File: src/rtl/univ_reg_pkg.sv
// Shared types for the universal register: operation encodings and their width.
package univ_reg_pkg;

  localparam int OP_W = 3;

  typedef enum logic [OP_W-1:0] {
    HOLD = 3'd0,
    LOAD = 3'd1,
    SHL  = 3'd2,
    SHR  = 3'd3,
    ROL  = 3'd4,
    ROR  = 3'd5,
    INC  = 3'd6,
    DEC  = 3'd7
  } op_t;

endpackage

File: src/rtl/univ_reg_nxt.sv
// Combinational next-state function of the universal register for one op.
// co is passed in so that HOLD and undefined op codes keep it unchanged.
module univ_reg_nxt
  import univ_reg_pkg::*;
#(
  parameter int WIDTH = 8
) (
  input  logic [WIDTH-1:0] q,
  input  logic             co,
  input  op_t              op,
  input  logic [WIDTH-1:0] d,
  input  logic             sin,
  output logic [WIDTH-1:0] q_nxt,
  output logic             co_nxt
);

  localparam logic [WIDTH-1:0] ONE = {{(WIDTH-1){1'b0}}, 1'b1};

  always_comb begin
    q_nxt  = q;
    co_nxt = co;
    case (op)
      LOAD: begin
        q_nxt  = d;
        co_nxt = 1'b0;
      end
      SHL: begin
        q_nxt  = {q[WIDTH-2:0], sin};
        co_nxt = q[WIDTH-1];
      end
      SHR: begin
        q_nxt  = {sin, q[WIDTH-1:1]};
        co_nxt = q[0];
      end
      ROL: begin
        q_nxt  = {q[WIDTH-2:0], q[WIDTH-1]};
        co_nxt = q[WIDTH-1];
      end
      ROR: begin
        q_nxt  = {q[0], q[WIDTH-1:1]};
        co_nxt = q[0];
      end
      // Carry out of a WIDTH+1-bit sum; set only on the all-ones wrap.
      INC: {co_nxt, q_nxt} = {1'b0, q} + {1'b0, ONE};
      DEC: begin
        q_nxt  = q - ONE;
        co_nxt = (q == '0);
      end
      // HOLD and any unknown code leave state untouched.
      default: begin
      end
    endcase
  end

endmodule

File: src/rtl/univ_reg.sv
// Universal WIDTH-bit register: async reset, sync clear/set, enable and op select.
// zero is derived from the value being captured so it always matches q.
module univ_reg
  import univ_reg_pkg::*;
#(
  parameter int               WIDTH   = 8,
  parameter logic [WIDTH-1:0] RST_VAL = '0
) (
  input  logic             clk,
  input  logic             rst_n,
  input  logic             clr,
  input  logic             set,
  input  logic             en,
  input  op_t              op,
  input  logic [WIDTH-1:0] d,
  input  logic             sin,
  output logic [WIDTH-1:0] q,
  output logic             co,
  output logic             zero
);

  logic [WIDTH-1:0] q_nxt;
  logic             co_nxt;
  logic [WIDTH-1:0] q_sel;
  logic             co_sel;
  logic             zero_sel;

  univ_reg_nxt #(
    .WIDTH(WIDTH)
  ) u_nxt (
    .q     (q),
    .co    (co),
    .op    (op),
    .d     (d),
    .sin   (sin),
    .q_nxt (q_nxt),
    .co_nxt(co_nxt)
  );

  // Synchronous priority: clr over set over enable-gated op.
  always_comb begin
    q_sel  = q;
    co_sel = co;
    if (clr) begin
      q_sel  = '0;
      co_sel = 1'b0;
    end else if (set) begin
      q_sel  = '1;
      co_sel = 1'b0;
    end else if (en) begin
      q_sel  = q_nxt;
      co_sel = co_nxt;
    end
  end

  assign zero_sel = (q_sel == '0);

  always_ff @(posedge clk or negedge rst_n) begin
    if (!rst_n) begin
      q    <= RST_VAL;
      co   <= 1'b0;
      zero <= (RST_VAL == '0);
    end else begin
      q    <= q_sel;
      co   <= co_sel;
      zero <= zero_sel;
    end
  end

endmodule

File: config.mk
export PLATFORM = ihp-sg13g2
export DESIGN_NAME = univ_reg
export DESIGN_NICKNAME = d
export VERILOG_FILES = /design/src/rtl/univ_reg_pkg.sv /design/src/rtl/univ_reg_nxt.sv /design/src/rtl/univ_reg.sv
export SDC_FILE = /design/constraint.sdc
export NUM_CORES = 1
export LEC_CHECK = 0
export ABC_CLOCK_PERIOD_IN_PS = 1500
export BUFFER_PORTS_ARGS = -buffer_cell sg13g2_buf_2
export CORE_AREA = 20 20 87 90
export CTS_BUF_LIST = sg13g2_buf_4 sg13g2_buf_8 sg13g2_buf_16
export DETAILED_ROUTE_END_ITERATION = 7
export DIE_AREA = 0 0 107 110
export PLACE_DENSITY = 0.72
export SLEW_MARGIN = 10
export SYNTH_ARGS = -nofsm -noshare
export SYNTH_HDL_FRONTEND = slang
export SYNTH_SLANG_ARGS = --single-unit
File: constraint.sdc
create_clock -name clk -period 1.5 [get_ports clk]
set_clock_uncertainty 0.05 [all_clocks]
set_input_delay 0.15 -clock clk [delete_from_list [all_inputs] [get_ports clk]]
set_output_delay 0.15 -clock clk [all_outputs]
set_load 0.01 [all_outputs]
Word level (Yosys, flattened, before mapping)
Index checks and enable logic that the tools add are counted.
{ "op_classes": {"reduce_logical": 7, "mux": 8, "n_eq_ne": 7, "add_sub_neg": 2} }
{ "op_table": {"columns": ["op", "count"], "rows": [
  ["$pmux W8 S7", 1],
  ["$mux W8", 3],
  ["$logic_not A8 Y1", 2],
  ["$eq A3 B3 Y1 const B", 4],
  ["$add A8 B1 Y9 const B", 1],
  ["$sub A8 B1 Y8 const B", 1],
  ["$reduce_bool A7 Y1", 1],
  ["$eq A3 B2 Y1 const B", 2],
  ["$pmux W1 S5", 1],
  ["$reduce_or A2 Y1", 2],
  ["$eq A3 B1 Y1 const B", 1],
  ["$mux W1", 3],
  ["$reduce_bool A3 Y1", 1],
  ["$reduce_and A2 Y1", 1]
]} }
{ "totals": {"inputBits": 17, "wordCells": 27, "regBits": 10, "out_inout_bits": 10} }

Depth between registers and ports, before layout
Gate-level depths: netlist of the first run.
{ "logic_depth": {"ltp_word": 6, "depth_mapped": 9, "ltp_nobuf": 6} }

Cells and area by module
A second synthesis of the first run with hierarchy kept.
{ "hier_totals": {"cells_unflattened": 167, "area_unflattened_um2": 2202.4} }
{ "by_module_without_submodules": {"columns": ["mod", "area_each_um2", "seq_area_each_um2", "cells_per_inst", "n_inst"], "rows": [
  ["univ_reg_nxt", 1282.5, 0.0, 121, 1],
  ["univ_reg", 919.9, 489.9, 46, 1]
]} }

Least setup slack after synthesis of the first run
No wires, ideal clock.
{ "synth_timing": {"kind": "register to register", "from": "register q[2]", "to": "register zero", "stages_incl_launch_ff": 7, "n_path_buf": 1, "setup_ns": 0.134, "t_required_ns": 1.316, "slack_ns": 0.310, "arrival_time_ns": 1.007, "period_less_slack_ns": 1.190, "cell_sequence": "dfrbpq_1 -> buf_1 -> mux2_1 -> a221oi_1 -> nand4_1 -> a221oi_1 -> nand4_1"} }
{ "synth_via": {"elab_chain_cells": 6, "word_cells_on_any_way": 7, "cone_classes": "add/sub: 2; mux: 4; reduce/logical: 1"} }
{ "synth_rtl": {"columns": ["item", "line_no", "rtl"], "rows": [
  ["from (decl)", "univ_reg.sv:17", "output logic [WIDTH-1:0] q,"],
  ["from (signal assigned)", "univ_reg.sv:64", "q <= q_sel;"],
  ["$sub A8 B1 Y8 or $add A8 B1 Y9 (tied branches)", "univ_reg_nxt.sv:46, univ_reg_nxt.sv:44", null],
  ["$pmux W8 S7", "univ_reg_nxt.sv:22", "case (op)"],
  ["$mux W8 (*)", "univ_reg.sv:50", "end else if (en) begin"],
  ["$mux W8 (*)", "univ_reg.sv:47", "end else if (set) begin"],
  ["$mux W8 (*)", "univ_reg.sv:44", "if (clr) begin"],
  ["$logic_not A8 Y1 (*)", "univ_reg.sv:56", "assign zero_sel = (q_sel == '0);"],
  ["to (signal assigned)", "univ_reg.sv:62", "zero <= (RST_VAL == '0);"],
  ["to (signal assigned)", "univ_reg.sv:66", "zero <= zero_sel;"],
  ["to (decl)", "univ_reg.sv:19", "output logic zero"]
]} }
Every way passes the cells marked *; elsewhere a longest branch is shown, timed or not.
A chain may end at the register's enable or synchronous reset.

Worst setup path in the final report of the first run
{ "layout_timing": {"from": "register q[1]", "to": "register zero"} }
Same word-level chain as after synthesis.

==> results_dict.tcl, run 1 <==
set metrics [dict create \
    status "completed" \
    regArea_um2 490 \
    r2r_end "zero" \
    postPlaceCellArea_um2 2560 \
    worstPathMaxFanout 8 \
    required_ns 1.49 \
    synth_warnings 1 \
    yosys-top-cells-area "dfrbpq_1, o21ai_1, nor2_1" \
    multi_input_area_um2 1560 \
    final-setup-viol-count 0 \
    routed_wl_um 6040 \
    synth-seq-cells 10 \
    hold_violations 0 \
    grt_use_total_pct 7.44 \
    ios 27 \
    dieArea_um2 11800 \
    initial_core_util_pct 54.2 \
    dp.cells 231 \
    drive_gt1_share_pct 15.3 \
    port_buffers 26 \
    rsz0062_at_grt "false" \
    netlist.area_leader.share_pct 21.1 \
    netlist_area_um2 2320 \
    cts.clk_slew.worst_paths_ns 0.04 \
    grt_remaining_overflow 0 \
    clock-root-buffer "buf_4" \
    slew_viol_final 0 \
    clk_latency_ns 0.17 \
    worstSetupPathType "flip-flop to flip-flop" \
    rows 17 \
    regToRegStartpoint "q[1]" \
    yosys.area.top_type "dfrbpq_1" \
    p_leak_nw 112 \
    power.total_w 0.000797 \
    max_stage_delay_ns 0.26 \
    rr_worst_depth 6 \
    drtAntennaViolNets 0 \
    final_cell_mix "buf_2, buf_1, nor2_1" \
    critPathSlowestCell "dfrbpq_1" \
    clock-sinks 10 \
    diodes 0 \
    dpl.hpwl_um 4900 \
    tns_ns 0 \
    postCtsHoldBufs 0 \
    drv_fanout 0 \
    drtPass1Iterations 4 \
    postCtsSetupRepairBufs 0 \
    grt_first_pass_wirelength_um 9870 \
    via_per_inst 6.89 \
    r2r_setup_slack_ns 0.11 \
    ys_types 30 \
    maxSlewHeadroom_pct 90.0 \
    cts_made_buffers 3 \
    ys_seq_area_share_pct 21.1 \
    max_slew.worst_pin.slew_ns 0.250 \
    vias 1618 \
    n_fill_cell 264 \
    final_area_um2 2620 \
    vdd_ir_drop_max_mv 4.11 \
    fmax_ghz 0.717 \
    cp_common_cell "nand4_1" \
    crit_chain "or2_1 > nor4_1 > or4_1 > nand4_1 > o21ai_1 > nand4_1" \
    final_core_utilization_pct 61.1 \
    arrival_ns 1.38 \
    cts_tree "built" \
    h-tree-depth 1 \
    layout_commonest_cell "buf_2" \
    powerDensity_nw_per_um2 304 \
    worst_setup_path_start_kind "flip-flop" \
    drv_cap 0 \
    instances_no_fill 235 \
    dr.first_iter.drc_count 169 \
    synth_nets 207 \
    syn_inst 190 \
    endpoint_kind "flip-flop" \
    syn_avg_cell_area_um2 12.2 \
    grt_max_degree 9 \
    routedWlPerCell_um 25.7 \
    cts_resized 0 \
    drc 0 \
    chipWidth_um 107 \
    finalCriticalPeriod_ns 1.39 \
    dieHeight_um 110 \
    nWellTaps 0 \
    syn2layout_area_growth_pct 12.7 \
    post-route-period-util_pct 93.0 \
    grt_pass1_vias 1541 \
    routabilityCongestion 0.498 \
    hp-class "input pin to async pin" \
    cts_buffer_depth 2 \
    antenna_found_initial 0 \
    core_area_um2 4290 \
    nets 254 \
]
-- critical path, delay by kind of cell, from the launching register on --
family / cells / cell delay, ns
and+or+nand+nor: 5 / 0.82
DFF: 1 / 0.26
AOI/OAI and AO/OA: 1 / 0.13
-- Yosys cell counts --
| cell type | n |
|---|---|
| nand3_1 | 9 |
| nor2b_1 | 9 |
| nor2_1 | 20 |
| o21ai_1 | 18 |
| nand2_1 | 17 |
| a21o_1 | 3 |
| inv_1 | 9 |
| or2_1 | 5 |
| nand3b_1 | 4 |
| a221oi_1 | 7 |
| or3_1 | 1 |
| a22oi_1 | 6 |
| nand4_1 | 6 |
| buf_8 | 4 |
| buf_2 | 5 |
| xor2_1 | 2 |
| nor4_1 | 5 |
| mux2_1 | 6 |
| a21oi_1 | 10 |
| and3_1 | 2 |
| buf_4 | 1 |
| buf_1 | 4 |
| nand2b_1 | 3 |
| and2_1 | 5 |
| nand2b_2 | 2 |
| buf_16 | 1 |
| dfrbpq_1 | 10 |
| or4_1 | 4 |
| nor3_1 | 11 |
| and4_1 | 1 |
-- how the worst max path moves through the flow --
stage,end,slack (ns),start
finish,zero,0.11,q[1]
global route,zero,0.01,q[1]
CTS,q[5],0.09,q[1]
detailed placement,zero,0.04,op[0]
global placement,zero,0.05,op[0]
floorplan,zero,0.31,q[2]
-- final cells by class --
class                   count  area share (%)
clock buffers               3            1.66
repair buffers             57            18.4
flip-flops and latches     10            18.7
inverters                   9            1.87
multi-input cells         156            59.4
-- per-layer routing --
layer   global-route usage (%)  wire length, um  vias to the layer above
Metal3                    11.0             2620                       74
Metal1                       -                -                      779
Metal4                       0              432                        0
Metal2                    19.7             2990                      765
Metal5                       0                0                        -
-- metrics by stage --
stage / hold WS, ns / worst slack (ns)
2_1_floorplan: 0.197 / 0.310
3_3_place_gp: 0.255 / 0.0540
3_5_place_dp: 0.261 / 0.0431
4_1_cts: 0.106 / 0.0872
5_1_grt: 0.103 / 0.00964
6_report: 0.110 / 0.105
-- report_power, final --
part | switching [W] | internal [W] | total (W)
Sequential | 0.0000207 | 0.000382 | 0.000402
Clock | 0.0000565 | 0.0000733 | 0.000130
Combinational | 0.000151 | 0.000113 | 0.000264
-- flip-flops by register name, indices dropped and copies added (netlist names) --
| signal | cells |
|---|---|
| zero | 1 |
| co | 1 |
| q | 8 |
-- logic make-up (layout without fill, tap and decap cells) --
kind of cell / Yosys count / after routing / share of synthesized area [%]
and+or+nand+nor: 104 / 104 / 41.3
AOI/OAI and AO/OA: 44 / 44 / 19.7
buffers and inverters: 24 / 69 / 11.9
DFF: 10 / 10 / 21.1
muxes: 6 / 6 / 4.68
xor gates and xnor gates: 2 / 2 / 1.25
Note: power is estimated with default switching activity, not from simulation.
==> inputs of run 2 (changes only) <==
--- a/config.mk
+++ b/config.mk
@@ -11,6 +11,7 @@
 export CTS_BUF_LIST = sg13g2_buf_4 sg13g2_buf_8 sg13g2_buf_16
 export DETAILED_ROUTE_END_ITERATION = 7
 export DIE_AREA = 0 0 107 110
+export MAX_ROUTING_LAYER = Metal4
 export PLACE_DENSITY = 0.72
 export SLEW_MARGIN = 10
 export SYNTH_ARGS = -nofsm -noshare
==> run 2 against run 1 <==
  * Combinational power hardly changed
  * Total power hardly changed
  * Global-route usage is 2.8 points higher
  * Count of clock-buffer cells in the layout stayed put
  * Largest power group unchanged
  * Critical path type unchanged
  * Die area stayed put
  * Hold slack worse by 0.0012 ns
  * Cell area stayed put
==> results_dict.tcl, run 2 (synthesis results as in run 1) <==
set metrics [dict create \
    status "completed" \
    grtUsagemetal2_pct 19.7 \
    powerDensity_nw_per_um2 304 \
    regToRegStartpoint "q[1]" \
    antenna_found_initial 0 \
    finalCriticalPeriod_ns 1.39 \
    routabilityCongestion 0.613 \
    via_per_inst 6.88 \
    cts_tree "built" \
    switching_share_pct 28.6 \
    crit_chain "or2_1 > nor3_1 > or4_1 > nand3_1 > a221oi_1 > nor2_1" \
    path_buf_inv 0 \
    grt_max_degree 9 \
    rr_worst_depth 6 \
    cts_made_buffers 3 \
    drtAntennaViolNets 0 \
    crit_family "simple AND/OR/NAND/NOR gates" \
    h-tree-depth 1 \
    worst_setup_path_start_kind "flip-flop" \
    slew_viol_final 0 \
    grt_use_metal3_pct 11.0 \
    power.switching_w 0.000228 \
    cp-startpoint "q[1]" \
    ios 27 \
    final-setup-viol-count 0 \
    layout_commonest_cell "buf_2" \
    tns_ns 0 \
    reg_top3 "q (8), co (1), zero (1)" \
    regArea_um2 490 \
    grt_first_pass_wirelength_um 9910 \
    top_register "q" \
    multi_input_area_um2 1560 \
    maxSlewHeadroom_pct 90.3 \
    internal_power_w 0.000568 \
    hold_violations 0 \
    initial_core_util_pct 54.2 \
    post-route-period-util_pct 92.5 \
    drc 0 \
    clk_latency_ns 0.17 \
    fmax_ghz 0.721 \
    rows 17 \
    cts.clk_slew.worst_paths_ns 0.04 \
    worstPathMaxFanout 8 \
    final_area_um2 2620 \
    chipWidth_um 107 \
    drive_gt1_share_pct 15.3 \
    grtUsagemetal4_pct 0 \
    endpoint_kind "flip-flop" \
    drv_fanout 0 \
    drv_cap 0 \
    nWellTaps 0 \
    max_stage_delay_ns 0.26 \
    r2r_setup_slack_ns 0.11 \
    arrival_ns 1.39 \
    n_fill_cell 264 \
    critPathSlowestCell "dfrbpq_1" \
    diodes 0 \
    dieArea_um2 11800 \
    vias 1616 \
    routedWlPerCell_um 25.7 \
    routed_wl_um 6040 \
    max_slew.worst_pin.slew_ns 0.243 \
    hp-class "input pin to async pin" \
    r2r_end "q[5]" \
    drtPass1Iterations 4 \
    cts_buffer_depth 2 \
    dpl.hpwl_um 4900 \
    p_seq_share_pct 50.5 \
    vdd_ir_drop_max_mv 4.10 \
    core_area_um2 4290 \
    nets 254 \
    dieHeight_um 110 \
    grt_pass1_vias 1537 \
    grt-busiest-layer "Metal2" \
    syn2layout_area_growth_pct 12.7 \
    pwr-share-comb_pct 33.1 \
    p_leak_nw 112 \
    postPlaceCellArea_um2 2560 \
    cp-endpoint "q[5]" \
    rsz0062_at_grt "false" \
    p_clk_share_pct 16.4 \
    grt_use_total_pct 10.3 \
    cts_resized 0 \
    cp.depth 6 \
    clock-root-buffer "buf_4" \
    worstSetupPathType "flip-flop to flip-flop" \
    largest_reg_flops 8 \
    clock-sinks 10 \
    port_buffers 26 \
    grt_remaining_overflow 0 \
    required_ns 1.50 \
    dr.first_iter.drc_count 179 \
    final_cell_mix "buf_2, buf_1, nor2_1" \
]
-- run 2: cell counts in the layout (fill, tap and decap cells not counted) --
Identical to the previous run, type by type.
-- run 2: how the worst min path moves through the flow --
stage / start / endpoint / slack, ns / cells after the start
finish: rst_n / q[1] / 0.11 / 1
global route: rst_n / q[1] / 0.10 / 1
CTS: rst_n / q[1] / 0.11 / 1
detailed placement: co / co / 0.26 / 2
global placement: co / co / 0.25 / 2
floorplan: rst_n / co / 0.20 / 0
-- run 2: stage by stage --
stage | power (W) | hold WS (ns) | std cells | util, % | setup WS (ns)
2_1_floorplan | 0.000584 | 0.197 | 190 | - | 0.310
3_5_place_dp | 0.000664 | 0.261 | 231 | 59.8 | 0.0431
4_1_cts | 0.000794 | 0.106 | 234 | 60.8 | 0.0872
6_report | 0.000796 | 0.108 | 235 | 61.1 | 0.113
3_3_place_gp | 0.000658 | 0.255 | 231 | 59.8 | 0.0540
5_1_grt | 0.000838 | 0.103 | 235 | 61.1 | 0.00964
-- run 2: per-layer routing --
metal	part of all wire, %	wire [um]
Metal3	43	2610
Metal4	7.5	453
Metal5	0	0
Metal2	49	2980
-- run 2: power by group through the flow --
stage          clock (W)  combinational, W  sequential (W)
3_5_place_dp           0          0.000258        0.000406
2_1_floorplan          0          0.000180        0.000404
6_report        0.000131          0.000264        0.000402
4_1_cts         0.000132          0.000259        0.000402
3_3_place_gp           0          0.000252        0.000405
5_1_grt         0.000142          0.000291        0.000405
-- run 2: area by class of cell --
| type | instances | share of cell area, % |
|---|---|---|
| multi-input combinational | 156 | 59.4 |
| sequential | 10 | 18.7 |
| clock buffer | 3 | 1.66 |
| inverter | 9 | 1.87 |
| timing repair buffer | 57 | 18.4 |
-- run 2: timing repair --
action,4_1_cts,5_1_grt
hold buffers,0,0
setup buffers,0,1
setup endpoints to repair,0,2
==> inputs of run 3 (changes only) <==
==> constraint.sdc (replaced) <==
create_clock -name clk -period 1.5 [get_ports clk]
set_clock_uncertainty 0.05 [all_clocks]
set_input_delay 0.225 -clock clk [delete_from_list [all_inputs] [get_ports clk]]
set_output_delay 0.225 -clock clk [all_outputs]
set_load 0.01 [all_outputs]
==> run 3 against run 2 <==
  * Total power up 0.96%
  * Largest cell class unchanged
  * First-iteration DRC count down 5.0%
  * Critical path depth up 1
  * Non-clock buffer count down 3
==> results_dict.tcl, run 3 (synthesis results as in run 1) <==
set metrics [dict create \
    status "completed" \
    arrival_ns 1.38 \
    worstSetupPathType "flip-flop to flip-flop" \
    final-setup-viol-count 0 \
    drv_cap 0 \
    powerDensity_nw_per_um2 304 \
    dieHeight_um 110 \
    final_core_utilization_pct 61.8 \
    routedWlPerCell_um 26.1 \
    drtAntennaViolNets 0 \
    dp.cells 229 \
    drive_gt1_share_pct 17.7 \
    chipWidth_um 107 \
    cts_made_buffers 3 \
    max_slew.worst_pin.slew_ns 0.226 \
    rows 17 \
    via_per_inst 7.02 \
    clk_latency_ns 0.16 \
    hp-class "input pin to async pin" \
    diodes 0 \
    dieArea_um2 11800 \
    port_buffers 26 \
    drv_fanout 0 \
    dpl.hpwl_um 4890 \
    hold_violations 0 \
    clock-root-buffer "buf_4" \
    cts.clk_slew.worst_paths_ns 0.04 \
    clock-sinks 10 \
    multi_input_area_um2 1570 \
    final_cell_mix "buf_2, nor2_1, buf_1" \
    drtPass1Iterations 4 \
    initial_core_util_pct 54.2 \
    postCtsSetupRepairBufs 0 \
    worstPathMaxFanout 6 \
    hold_slack_ns 0.216 \
    drc 0 \
    nWellTaps 0 \
    p_leak_nw 111 \
    nets 251 \
    maxSlewHeadroom_pct 91.0 \
    vias 1629 \
    cts_resized 0 \
    dr.first_iter.drc_count 170 \
    routabilityCongestion 0.624 \
    required_ns 1.49 \
    top_register "q" \
    slew_viol_final 0 \
    routed_wl_um 6060 \
    grt_remaining_overflow 0 \
    n_fill_cell 260 \
    grt_use_total_pct 10.1 \
    instances_no_fill 232 \
    post-route-period-util_pct 92.8 \
    worst_setup_path_start_kind "flip-flop" \
    reg_top3 "q (8), co (1), zero (1)" \
    endpoint_kind "flip-flop" \
    grt_first_pass_wirelength_um 9820 \
    grt_pass1_vias 1572 \
    grt_max_degree 9 \
    finalCriticalPeriod_ns 1.39 \
    layout_commonest_cell "buf_2" \
    h-tree-depth 1 \
    postCtsHoldBufs 0 \
    ios 27 \
    fmax_ghz 0.719 \
    core_area_um2 4290 \
    antenna_found_initial 0 \
    largest_reg_flops 8 \
    cts_buffer_depth 2 \
    cts_tree "built" \
    regArea_um2 492 \
    syn2layout_area_growth_pct 14.0 \
    tns_ns 0 \
    rsz0062_at_grt "false" \
    vdd_ir_drop_max_mv 2.68 \
]
[run 3: cell count changes in the layout (fill, tap and decap cells not counted), sizes merged]
cell / previous run / this run
buf: 60 / 57
[run 3: layout make-up]
cell class / count / area share [%]
clock buffer: 3 / 1.64
timing repair buffer: 54 / 18.8
multi-input combinational: 156 / 59.2
sequential: 10 / 18.6
inverter: 9 / 1.85
[run 3: through the flow]
step / cell area (um2) / worst slack, ns / power (W)
5_1_grt: 2650 / 0.0181 / 0.000845
4_1_cts: 2630 / 0.0770 / 0.000799
6_report: 2650 / 0.108 / 0.000804
2_1_floorplan: 2320 / 0.288 / 0.000584
3_3_place_gp: 2590 / 0.0338 / 0.000666
3_5_place_dp: 2590 / 0.00642 / 0.000671
[run 3: worst paths after layout]
| path | from | slack, ns | cells past startpoint | end |
|---|---|---|---|---|
| min in group clk | clr | 0.23 | 2 | q[0] |
| max in group asynchronous | rst_n | 0.96 | 2 | q[4] |
| worst max-delay path | q[1] | 0.11 | 7 | zero |
| worst min-delay path | rst_n | 0.22 | 1 | q[0] |
| worst max register to register | q[1] | 0.11 | 7 | zero |
| worst min register to register | co | 0.28 | 2 | co |
[run 3: per-layer routing]
metal / GRT usage [%] / wire length, um / share of wire, %
Metal2: 18.8 / 2870 / 47
Metal3: 10.9 / 2660 / 44
Metal4: 0.522 / 534 / 8.8
Metal5: - / 0 / 0
[run 3: critical path, cell delays in order (launching register included)]
cell and delay, ns:
dfrbpq_1 0.25, buf_1 0.17, xor2_1 0.17, mux2_1 0.12, a221oi_1 0.07, and3_1 0.14
nor4_2 0.17, nand4_1 0.12
[run 3: report_power, final]
part | switching [W] | internal [W]
clock | 0.0000541 | 0.0000732
sequential | 0.0000215 | 0.000383
combinational | 0.000154 | 0.000119
total | 0.000229 | 0.000575
